==> src/rtl/seq_detector_param_if.sv <==
// Bus bundle for seq_detector_param: serial data, control strobes and match status.
// Define SEQ_DET_MASK_EN to add the mask_in don't-care pattern signal.
interface seq_detector_param_if #(
  parameter int unsigned SEQ_LEN = 4,
  parameter int unsigned CNT_W   = 8
);
  localparam int unsigned FW = $clog2(SEQ_LEN + 1);

  logic               x;
  logic               en;
  logic               load;
  logic [SEQ_LEN-1:0] pat_in;
  logic               overlap;
  logic               clr_cnt;
  logic               z;
  logic [CNT_W-1:0]   match_cnt;
  logic [FW-1:0]      fill;
`ifdef SEQ_DET_MASK_EN
  logic [SEQ_LEN-1:0] mask_in;
`endif

  modport master (
`ifdef SEQ_DET_MASK_EN
    output mask_in,
`endif
    output x, en, load, pat_in, overlap, clr_cnt,
    input  z, match_cnt, fill
  );

  modport slave (
`ifdef SEQ_DET_MASK_EN
    input  mask_in,
`endif
    input  x, en, load, pat_in, overlap, clr_cnt,
    output z, match_cnt, fill
  );
endinterface

==> src/rtl/seq_detector_param.sv <==
// Serial detector for a runtime-loadable SEQ_LEN-bit pattern with overlap control and
// saturating match counter. Define SEQ_DET_MASK_EN for per-bit don't-care masking.
module seq_detector_param #(
  parameter int unsigned        SEQ_LEN  = 4,
  parameter int unsigned        CNT_W    = 8,
  parameter logic [SEQ_LEN-1:0] PAT_INIT = SEQ_LEN'(4'b1101)
) (
  input  logic                 clk_o,
  input  logic                 reset,
  seq_detector_param_if.slave  bus
);
  localparam int unsigned   FW   = $clog2(SEQ_LEN + 1);
  localparam logic [FW-1:0] FULL = FW'(SEQ_LEN);

  logic [SEQ_LEN-1:0] hist_q, hist_d, pat_q, diff;
  logic [FW-1:0]      fill_q, fill_d;
  logic [CNT_W-1:0]   cnt_q, cnt_d, cnt_base;
  logic               z_q, hit;
`ifdef SEQ_DET_MASK_EN
  logic [SEQ_LEN-1:0] mask_q;
`endif

  always_comb begin
    hist_d = {hist_q[SEQ_LEN-2:0], bus.x};
    fill_d = (fill_q == FULL) ? FULL : fill_q + 1'b1;
`ifdef SEQ_DET_MASK_EN
    diff   = (hist_d ^ pat_q) & mask_q;
`else
    diff   = hist_d ^ pat_q;
`endif
    // fill gate keeps pre-load/pre-reset zeros from matching an all-zero pattern
    hit      = !bus.load && bus.en && (fill_d == FULL) && (diff == '0);
    cnt_base = bus.clr_cnt ? '0 : cnt_q;
    cnt_d    = (hit && !(&cnt_base)) ? cnt_base + 1'b1 : cnt_base;
  end

  always_ff @(posedge clk_o or negedge reset) begin
    if (!reset) begin
      hist_q <= '0;
      fill_q <= '0;
      pat_q  <= PAT_INIT;
      z_q    <= 1'b0;
      cnt_q  <= '0;
`ifdef SEQ_DET_MASK_EN
      mask_q <= '1;
`endif
    end else begin
      cnt_q <= cnt_d;
      if (bus.load) begin
        pat_q  <= bus.pat_in;
        hist_q <= '0;
        fill_q <= '0;
        z_q    <= 1'b0;
`ifdef SEQ_DET_MASK_EN
        mask_q <= bus.mask_in;
`endif
      end else if (bus.en) begin
        z_q <= hit;
        if (hit && !bus.overlap) begin
          hist_q <= '0;
          fill_q <= '0;
        end else begin
          hist_q <= hist_d;
          fill_q <= fill_d;
        end
      end else begin
        z_q <= 1'b0;
      end
    end
  end

  assign bus.z         = z_q;
  assign bus.match_cnt = cnt_q;
  assign bus.fill      = fill_q;
endmodule

==> src/flat_wrapper.sv <==
// flat-port wrapper written by rule: the top's interface ports become plain ports
module seq_detector_param_flat 
#(
  parameter int unsigned        SEQ_LEN  = 4,
  parameter int unsigned        CNT_W    = 8,
  parameter logic [SEQ_LEN-1:0] PAT_INIT = SEQ_LEN'(4'b1101)
)
  (clk_o, reset, bus_x, bus_en, bus_load, bus_pat_in, bus_overlap, bus_clr_cnt, bus_z, bus_match_cnt, bus_fill);
  seq_detector_param_if #(.SEQ_LEN(SEQ_LEN), .CNT_W(CNT_W)) bus_i ();
  input  logic clk_o;
  input  logic reset;
  input wire logic [$bits(bus_i.x)-1:0] bus_x;
  input wire logic [$bits(bus_i.en)-1:0] bus_en;
  input wire logic [$bits(bus_i.load)-1:0] bus_load;
  input wire logic [$bits(bus_i.pat_in)-1:0] bus_pat_in;
  input wire logic [$bits(bus_i.overlap)-1:0] bus_overlap;
  input wire logic [$bits(bus_i.clr_cnt)-1:0] bus_clr_cnt;
  output wire logic [$bits(bus_i.z)-1:0] bus_z;
  output wire logic [$bits(bus_i.match_cnt)-1:0] bus_match_cnt;
  output wire logic [$bits(bus_i.fill)-1:0] bus_fill;
  assign bus_i.x = bus_x;
  assign bus_i.en = bus_en;
  assign bus_i.load = bus_load;
  assign bus_i.pat_in = bus_pat_in;
  assign bus_i.overlap = bus_overlap;
  assign bus_i.clr_cnt = bus_clr_cnt;
  assign bus_z = bus_i.z;
  assign bus_match_cnt = bus_i.match_cnt;
  assign bus_fill = bus_i.fill;
  seq_detector_param #(.SEQ_LEN(SEQ_LEN), .CNT_W(CNT_W), .PAT_INIT(PAT_INIT)) u_core (.clk_o(clk_o), .reset(reset), .bus(bus_i));
endmodule
==> config.mk <==
export PLATFORM = ihp-sg13g2
export DESIGN_NAME = seq_detector_param_flat
export DESIGN_NICKNAME = d
export VERILOG_FILES = /design/src/rtl/seq_detector_param_if.sv /design/src/rtl/seq_detector_param.sv /design/src/flat_wrapper.sv
export SDC_FILE = /design/constraint.sdc
export NUM_CORES = 1
export LEC_CHECK = 0
export ABC_AREA = 0
export BUFFER_PORTS_ARGS = -buffer_cell sg13g2_buf_4
export CORE_AREA = 18 18 81 84
export DETAILED_ROUTE_END_ITERATION = 7
export DIE_AREA = 0 0 99 102
export PLACE_DENSITY = 0.77
export SYNTH_ARGS = -nofsm -noshare
export SYNTH_HDL_FRONTEND = slang
export SYNTH_SLANG_ARGS = --single-unit
==> constraint.sdc <==
create_clock -name clk_o -period 1.3 [get_ports clk_o]
set_input_delay 0.325 -clock clk_o [delete_from_list [all_inputs] [get_ports clk_o]]
set_output_delay 0.325 -clock clk_o [all_outputs]
set_load 0.01 [all_outputs]
==> results of run 1 <==
## power groups by stage
stage,sequential (mW),combinational (mW),clock [mW]
after floorplan,0.825,0.0361,0
after global placement,0.825,0.0775,0
after detailed placement,0.826,0.0790,0
after CTS,0.813,0.0795,0.213
after global routing,0.813,0.0873,0.239
final,0.813,0.0786,0.208
## logic make-up (layout without fill, tap and decap cells)
| kind of cell | after synthesis | in the layout | share of synthesized area, % |
|---|---|---|---|
| simple gates | 56 | 56 | 28.68 |
| flops | 19 | 19 | 50.39 |
| compound gates | 15 | 15 | 7.859 |
| xor+xnor | 6 | 6 | 4.715 |
| mux | 6 | 6 | 5.894 |
| buf+inv | 6 | 39 | 2.456 |
## Yosys cell counts (all sizes together)
library cell and number:
nand4 2, buf 3, nor2b 8, nor2 13
nand2 10, nand3 2, a21oi 7, a221oi 1
inv 3, xor2 4, nand3b 4, mux2 6
nor4 5, dfrbpq 19, a21o 1, and2 3
o21ai 6, nor3 4, xnor2 2, nand2b 5
## worst max path at each step
stage,start,end,slack (ns),depth (start not counted)
finish,u_core.bus.fill[0],u_core.bus.match_cnt[5],0.08,6
global placement,bus_en,u_core.bus.match_cnt[6],0.07,6
CTS,u_core.bus.fill[0],u_core.bus.match_cnt[6],0.08,6
global route,u_core.bus.fill[0],u_core.bus.match_cnt[3],0.002,6
floorplan,bus_en,u_core.bus.match_cnt[6],0.18,5
detailed placement,bus_en,u_core.bus.match_cnt[6],0.04,6
## stage by stage
step	hold slack, ns	worst slack (ns)	total power [mW]	utilization (%)	cells
after global routing	0.2339	0.002321	1.139	56.33	141
after floorplan	0.2816	0.1810	0.8610	-	108
after CTS	0.2579	0.07703	1.106	56.06	141
final	0.2654	0.07867	1.100	56.33	141
after global placement	0.3054	0.06860	0.9029	54.80	135
after detailed placement	0.3117	0.03653	0.9054	54.80	135
## layer usage
metal   vias up  routed length [um]
Metal1      451                   -
Metal2      346                2032
Metal5        -                   0
Metal4        0                  69
Metal3       16                1154
## sequential cells by signal, summed over array words and instances, names as in the netlist
signal	count
u_core.bus.match_cnt	8
u_core.pat_q	4
u_core.bus.fill	3
u_core.hist_q	3
u_core.bus.z	1
## worst reg2reg max path, stage delays in order (launching register included)
cell and delay (ns):
dfrbpq_1 0.25, nand2_2 0.08, xor2_1 0.11, nand3b_1 0.13
buf_2 0.14, nor4_1 0.19, mux2_1 0.20
## cell type report
cell class	count	share of cell area (%)
inverters	3	0.7229
clock buffers	5	2.008
clock inverters	1	0.2410
multi-input cells	83	39.04
flip-flops and latches	19	41.20
repair buffers	30	16.79
==> impl_metrics.toml, run 1 <==
[clocking]
root_buffer = "buf_2"
hold_buffers = 0
htree_levels = 2
postCtsSetupBuffers = 0
cts_tree = "built"
cts_resized = 0
path_clk_slew_ns = 0.07
cts.path.max_buffers = 2
clock_latency_ns = 0.20
cts_buffers = 5
cts_num_sinks = 19

[setup_path]
path_buf_inv = 1
cp.arrival_ns = 1.30
worst_ep_required_time_ns = 1.38
cp_cell_sequence = "nand2_2, xor2_1, nand3b_1, buf_2, nor4_1, mux2_1"
cp_slowest_stage_delay_ns = 0.25
critical_path.top_delay_family = "simple AND/OR/NAND/NOR gates"
cp-start-kind = "flop"
end_kind = "flop"
reg2reg_slack_ns = 0.08
path_class = "flop to flop"
r2r_cells = 6
crit_fanout = 8
r2r-end = "u_core.bus.match_cnt[5]"
slowest_stage = "dfrbpq_1"
r2r-start = "u_core.bus.fill[0]"

[floorplan]
die_area_um2 = 10100
taps = 0
fp-row-count = 17
dieWidth_um = 99
die_h_um = 102
ios = 23
initial_utilization_pct = 46.06
core_um2 = 4010

[final_layout]
fin_nets = 153
fillerInstances = 226
n_antenna_cell = 0
layout-drive-gt1-share_pct = 24.82
register_area_um2 = 930.8
final_cell_mix = "buf_4, dfrbpq_1, nor2_1, nor2b_1, nand2_1"
layout_commonest_cell = "buf_4"
syn_to_final_growth_pct = 22.30
finalInstanceArea_um2 = 2259
multi_input_area_um2 = 881.8

[placed_design]
gpl.final_weighted_congestion = 0.4703
dp_hpwl_mm = 2.476
numPortBuffers = 22
place_area_um2 = 2197

[routing]
drtIter0Drc = 22
first_pass_iters = 4
drc = 0
wl_mm = 3.256
dr_total_vias = 813
detail_route.wl_per_cell_um = 23.09
viasPerCell = 5.766
ant_nets = 0

[global_routing]
grt_pass1_vias = 814
grt_first_pass_wirelength_mm = 5.248
grt_usage_pct = 4.892
overflow = 0
grt_use_metal4_pct = 0
antenna_found_initial = 0
use_metal2_pct = 14.20
gr-usage-metal3_pct = 6.206
grt_max_degree = 9
top_usage_layer = "Metal2"

[pwr]
comb_power_share_pct = 7.2
leakage_nw = 120.8
power_density_nw_per_um2 = 486.7
ir_drop_mv = 2.128
intPower_uw = 923.8
net-switching-power_uw = 175.6
power_switching_share_pct = 15.97
clkPwrFrac_pct = 18.9
seqPwrFrac_pct = 74.0

[job]
cap_violations = 0

[sta]
setup-tns-final_ns = 0
slew_headroom_pct = 89.38
tightest_slew_ns = 0.2663
finalMaxSlewViolations = 0
rsz0062_at_grt = "no"
setup_viol = 0
drv_fanout = 0
fin_skew_ns = 0.01099
post-route-period-util_pct = 93.95
period_needed_ns = 1.221
fmaxAchievable_mhz = 818.8
hold_viol_final = 0

[yosys]
syn_area_um2 = 1847
synth.top_cell.area_share_pct = 50.39
synthCells = 108
synth_fp_nets = 119
ys_seq_area_share_pct = 50.39
yosysWarnings = 1
syn_area_per_cell_um2 = 17.10
synth-seq-cells = 19
synth.distinct_cells = 25
yosys-top-cells-area = "dfrbpq_1, mux2_1, nor2_1"
synth_area_leader_cell = "dfrbpq_1"

[worst_hold_path]
holdCritStartpoint = "bus_pat_in[2]"
hold_end = "u_core.pat_q[2]"
hp-class = "input pin to flop"
min_path_cells = 2

[outcome]
status = "finished, final reports clean"
No activity file was read; power rests on OpenSTA's default activity.
==> run 2, diff against run 1 <==
Settings changed: ABC_AREA 0 to 1, PLACE_DENSITY 0.77 to 0.74, TNS_END_PERCENT set to 100.
==> run 2 against run 1 <==
Compared with the run above:
- flip-flop and latch count stayed put
- design area is 5.9% lower
- total power decreased by 0.72%
- maximum frequency up 1.5%
- synthesized cell count shrank 1.9%
- combinational power up 1%
- critical path depth grew 1
- largest power group unchanged
==> impl_metrics.toml, run 2 <==
[routing]
metal3_wirelength_um = 992
ant_nets = 0
dr_total_vias = 783
drtIter0Drc = 46
drt-metal2-wl_mm = 1.788
metal4_wirelength_um = 146
viasPerCell = 5.514
wl_mm = 2.927
detail_route.wl_per_cell_um = 20.61
drc = 0
first_pass_iters = 4

[floorplan]
dieWidth_um = 99
die_area_um2 = 10100
fp-row-count = 17
initial_utilization_pct = 42.67
ios = 23
taps = 0
core_um2 = 4010
die_h_um = 102

[setup_path]
r2r-start = "u_core.bus.fill[1]"
crit_fanout = 5
path_buf_inv = 0
path_class = "flop to flop"
slowest_stage = "dfrbpq_2"
cp.arrival_ns = 1.28
crit_path_start = "u_core.bus.fill[1]"
worst_ep_required_time_ns = 1.37
cp_slowest_stage_delay_ns = 0.23
critical_path.top_delay_family = "simple AND/OR/NAND/NOR gates"
cp_cell_sequence = "xor2_1, nor2_2, nor2b_2, nand3_1, nor2_2, nand3_1, nor2b_1"
cp-start-kind = "flop"
end_kind = "flop"

[global_routing]
overflow = 0
grt_first_pass_wirelength_mm = 4.737
grt_usage_pct = 4.401
grt_pass1_vias = 783
grt_max_degree = 9
antenna_found_initial = 0

[sta]
fin_skew_ns = 0.005260
slew_headroom_pct = 91.39
tightest_slew_ns = 0.2158
setup-tns-final_ns = 0
setup_slack_ns = 0.09690
whs_ns = 0.2841
drv_fanout = 0
period_needed_ns = 1.203
rsz0062_at_grt = "no"
setup_viol = 0
hold_viol_final = 0
fmaxAchievable_mhz = 831.2
post-route-period-util_pct = 92.55
finalMaxSlewViolations = 0

[placed_design]
dp_slack_ns = -0.05227
gpl.final_weighted_congestion = 0.4542
dp_hpwl_mm = 2.419
numPortBuffers = 22

[clocking]
cts.path.max_buffers = 2
cts_tree = "built"
cts_num_sinks = 19
htree_levels = 2
root_buffer = "buf_2"
path_clk_slew_ns = 0.06
clock_latency_ns = 0.18
hold_buffers = 0
cts_buffers = 5

[worst_hold_path]
hp-class = "input pin to flop"
holdCritStartpoint = "bus_pat_in[3]"

[job]
cap_violations = 0

[outcome]
status = "finished, final reports clean"

[final_layout]
n_antenna_cell = 0
largest_reg_flops = 8
final_cell_mix = "buf_4, nand2_1, dfrbpq_1, inv_1"
layout_commonest_cell = "buf_4"
syn_to_final_growth_pct = 24.28
fin_nets = 154
multi_input_area_um2 = 645.9
fillerInstances = 236
register_area_um2 = 934.4
layout-drive-gt1-share_pct = 28.17

[yosys]
yosysWarnings = 1
synthCells = 106
yosysMostFrequentCell = "dfrbpq_1"
syn_area_per_cell_um2 = 16.14
synth.top_cell.area_share_pct = 54.40
synth_common_cells = "dfrbpq_1, nand2_1, inv_1, nor2_1, o21ai_1"
ys_seq_area_share_pct = 54.40
syn_area_um2 = 1711
yosys-top-cells-area = "dfrbpq_1, nand2_1, inv_1"
synth-seq-cells = 19
synth.distinct_cells = 21
ys.flop_type = "dfrbpq_1"
synth_fp_nets = 117
synth_area_leader_cell = "dfrbpq_1"

[pwr]
power_density_nw_per_um2 = 513.3
ir_drop_mv = 7.132
leakage_nw = 128.7
[run 2: cell count changes after synthesis, sizes merged, moves of 3 or more]
| cell | change |
|---|---|
| nand3b | -4 |
| mux2 | -5 |
| nor2b | -5 |
| nor4 | -5 |
| xnor2 | +3 |
| inv | +15 |
| nand3 | +5 |
| and2 | -3 |
| nand2 | +10 |
| nand2b | -3 |
[run 2: cell families after synthesis]
| logic type | count (synthesis) | share of synthesized area [%] |
|---|---|---|
| simple gates | 46 | 23.22 |
| flops | 19 | 54.40 |
| xor+xnor | 7 | 5.939 |
| buf+inv | 19 | 7.847 |
| mux | 1 | 1.060 |
| compound gates | 14 | 7.527 |
[run 2: final timing paths]
kind / slack (ns) / cells past startpoint / endpoint
max in group asynchronous: 0.68 / 2 / u_core.bus.match_cnt[2]
max: 0.1 / 7 / u_core.bus.match_cnt[6]
min: 0.28 / 2 / u_core.pat_q[3]
min reg2reg: 0.32 / 2 / u_core.hist_q[2]
min in group asynchronous: 0.33 / 1 / u_core.pat_q[1]
max reg2reg: 0.1 / 7 / u_core.bus.match_cnt[6]
[run 2: what timing repair did]
action	in CTS	in global routing
hold endpoints to repair	0	0
setup endpoints to repair	0	4
setup buffers	0	2
resized for setup	0	2
[run 2: report_power, final]
part	total [mW]	internal [mW]	switching (mW)
Clock	0.194	0.0787	0.116
Combinational	0.0797	0.0429	0.0367
Sequential	0.817	0.806	0.0116
Total	1.09	0.927	0.164
[run 2: final cells by class]
type                    count  area share [%]
clock buffers               5           2.133
clock inverters             1          0.2560
inverters                  18           5.205
multi-input cells          68           30.38
flip-flops and latches     19           43.94
repair buffers             31           18.09
[run 2: routing by layer]
layer / global-route usage, % / vias to the layer above / share of wire, %
Metal4: 0.1881 / 0 / 5.0
Metal1: - / 419 / -
Metal3: 5.537 / 30 / 34
Metal5: 0 / - / 0
Metal2: 12.65 / 334 / 61
[run 2: metrics by stage]
stage / power, mW / instances / utilization (%) / instance area [um^2]
6_report: 1.092 / 142 / 53.03 / 2126
4_1_cts: 1.099 / 140 / 52.58 / 2108
3_5_place_dp: 0.9091 / 134 / 51.31 / 2058
2_1_floorplan: 0.8695 / 106 / - / 1711
3_3_place_gp: 0.9066 / 134 / 51.31 / 2058
5_1_grt: 1.127 / 142 / 53.03 / 2126
==> run 3, diff against run 2 <==
Settings changed: MAX_ROUTING_LAYER set to Metal4.
==> run 3 against run 2 <==
Compared with the run above:
- sequential power is essentially flat
- setup slack worse by 0.0015 ns
- count of clock-buffer cells in the layout is the same
- critical path depth is the same
- clock power is essentially flat
- register-to-register slack is essentially flat
- maximum frequency shrank 0.13%
- critical path type unchanged
- critical endpoint unchanged
- largest power group unchanged
==> impl_metrics.toml, run 3 (synthesis results as in run 2) <==
[global_routing]
antenna_found_initial = 0
grt_pass1_vias = 790
grt_use_metal4_pct = 0.1881
gr-usage-metal3_pct = 5.537
grt_first_pass_wirelength_mm = 4.752
use_metal2_pct = 12.65
top_usage_layer = "Metal2"
grt_usage_pct = 6.076
grt_max_degree = 9
overflow = 0

[routing]
ant_nets = 0
first_pass_iters = 4
wl_mm = 2.954
dr_total_vias = 775
drtIter0Drc = 40
detail_route.wl_per_cell_um = 20.80
drc = 0
viasPerCell = 5.458

[clocking]
path_clk_slew_ns = 0.06
cts_buffers = 5
clock_latency_ns = 0.18
cts_tree = "built"
htree_levels = 2
root_buffer = "buf_2"
cts_num_sinks = 19
cts.path.max_buffers = 2

[sta]
tightest_slew_ns = 0.2187
hold_viol_final = 0
post-route-period-util_pct = 92.66
setup_viol = 0
finalMaxSlewViolations = 0
period_needed_ns = 1.205
drv_fanout = 0
fmaxAchievable_mhz = 830.1
rsz0062_at_grt = "no"
setup-tns-final_ns = 0
fin_skew_ns = 0.005492
slew_headroom_pct = 91.28

[setup_path]
reg2reg_slack_ns = 0.1
end_kind = "flop"
worst_ep_required_time_ns = 1.37
crit_fanout = 5
path_class = "flop to flop"
cp-start-kind = "flop"
cp.arrival_ns = 1.28

[worst_hold_path]
hp-class = "input pin to flop"

[placed_design]
numPortBuffers = 22
dp_hpwl_mm = 2.419
place_area_um2 = 2058
placedCellCount = 134
gpl.final_weighted_congestion = 0.5587

[final_layout]
syn_to_final_growth_pct = 24.28
largest_reg_flops = 8
fin_cells = 142
fin_nets = 154
layout-drive-gt1-share_pct = 28.17
finalInstanceArea_um2 = 2126
n_antenna_cell = 0
finish.utilization_pct = 53.03
final_cell_mix = "buf_4, nand2_1, dfrbpq_1, inv_1"
layout_commonest_cell = "buf_4"

[floorplan]
fp-row-count = 17
initial_utilization_pct = 42.67
die_area_um2 = 10100
taps = 0
core_um2 = 4010
ios = 23
dieWidth_um = 99
die_h_um = 102

[pwr]
finalPower_mw = 1.093
leakage_nw = 128.7
power_density_nw_per_um2 = 513.8
ir_drop_mv = 7.165

[outcome]
status = "finished, final reports clean"

[job]
cap_violations = 0
-- run 3: stage by stage --
| step | worst slack (ns) | hold slack (ns) |
|---|---|---|
| after global placement | 0.03775 | 0.2940 |
| after floorplan | 0.1197 | 0.2761 |
| after global routing | 0.006642 | 0.2640 |
| final | 0.09539 | 0.2815 |
| after detailed placement | -0.05227 | 0.2996 |
| after CTS | 0.04224 | 0.2754 |
-- run 3: layout make-up --
type                       instances  area (um^2)
fill                             236         1883
sequential                        19        934.4
multi-input combinational         68        645.9
timing repair buffer              31        384.7
inverter                          18        110.7
clock buffer                       5        45.36
clock inverter                     1        5.443
-- run 3: repair_timing --
| item | 4_1_cts | 5_1_grt |
|---|---|---|
| endpoints found under the hold margin | 0 | 0 |
| setup buffers | 0 | 2 |
| hold buffers | 0 | 0 |
| endpoints found under the setup margin | 0 | 4 |
| gates resized for setup | 0 | 2 |
-- run 3: final timing paths --
kind	start	cells past startpoint	endpoint
setup / recovery	u_core.bus.fill[1]	7	u_core.bus.match_cnt[6]
hold / removal	bus_pat_in[3]	2	u_core.pat_q[3]
setup reg to reg	u_core.bus.fill[1]	7	u_core.bus.match_cnt[6]
hold reg to reg	u_core.hist_q[2]	2	u_core.hist_q[2]
max in group asynchronous	reset	2	u_core.bus.match_cnt[2]
min in group asynchronous	reset	1	u_core.pat_q[1]
-- run 3: layer usage --
metal / routed length, um / part of all wire (%)
Metal2: 1849 / 63
Metal3: 987 / 33
Metal5: 0 / 0
Metal4: 118 / 4.0
-- run 3: power by group --
group / internal [mW] / switching (mW)
clock: 0.0787 / 0.117
sequential: 0.806 / 0.0117
combinational: 0.0429 / 0.0369
total: 0.927 / 0.165
-- run 3: critical path, cell delays in order, from the launching register on --
cell      delay, ns
dfrbpq_2       0.23
xor2_1         0.13
nor2_2         0.06
nor2b_2        0.12
nand3_1        0.18
nor2_2         0.15
nand3_1        0.12
nor2b_1        0.10
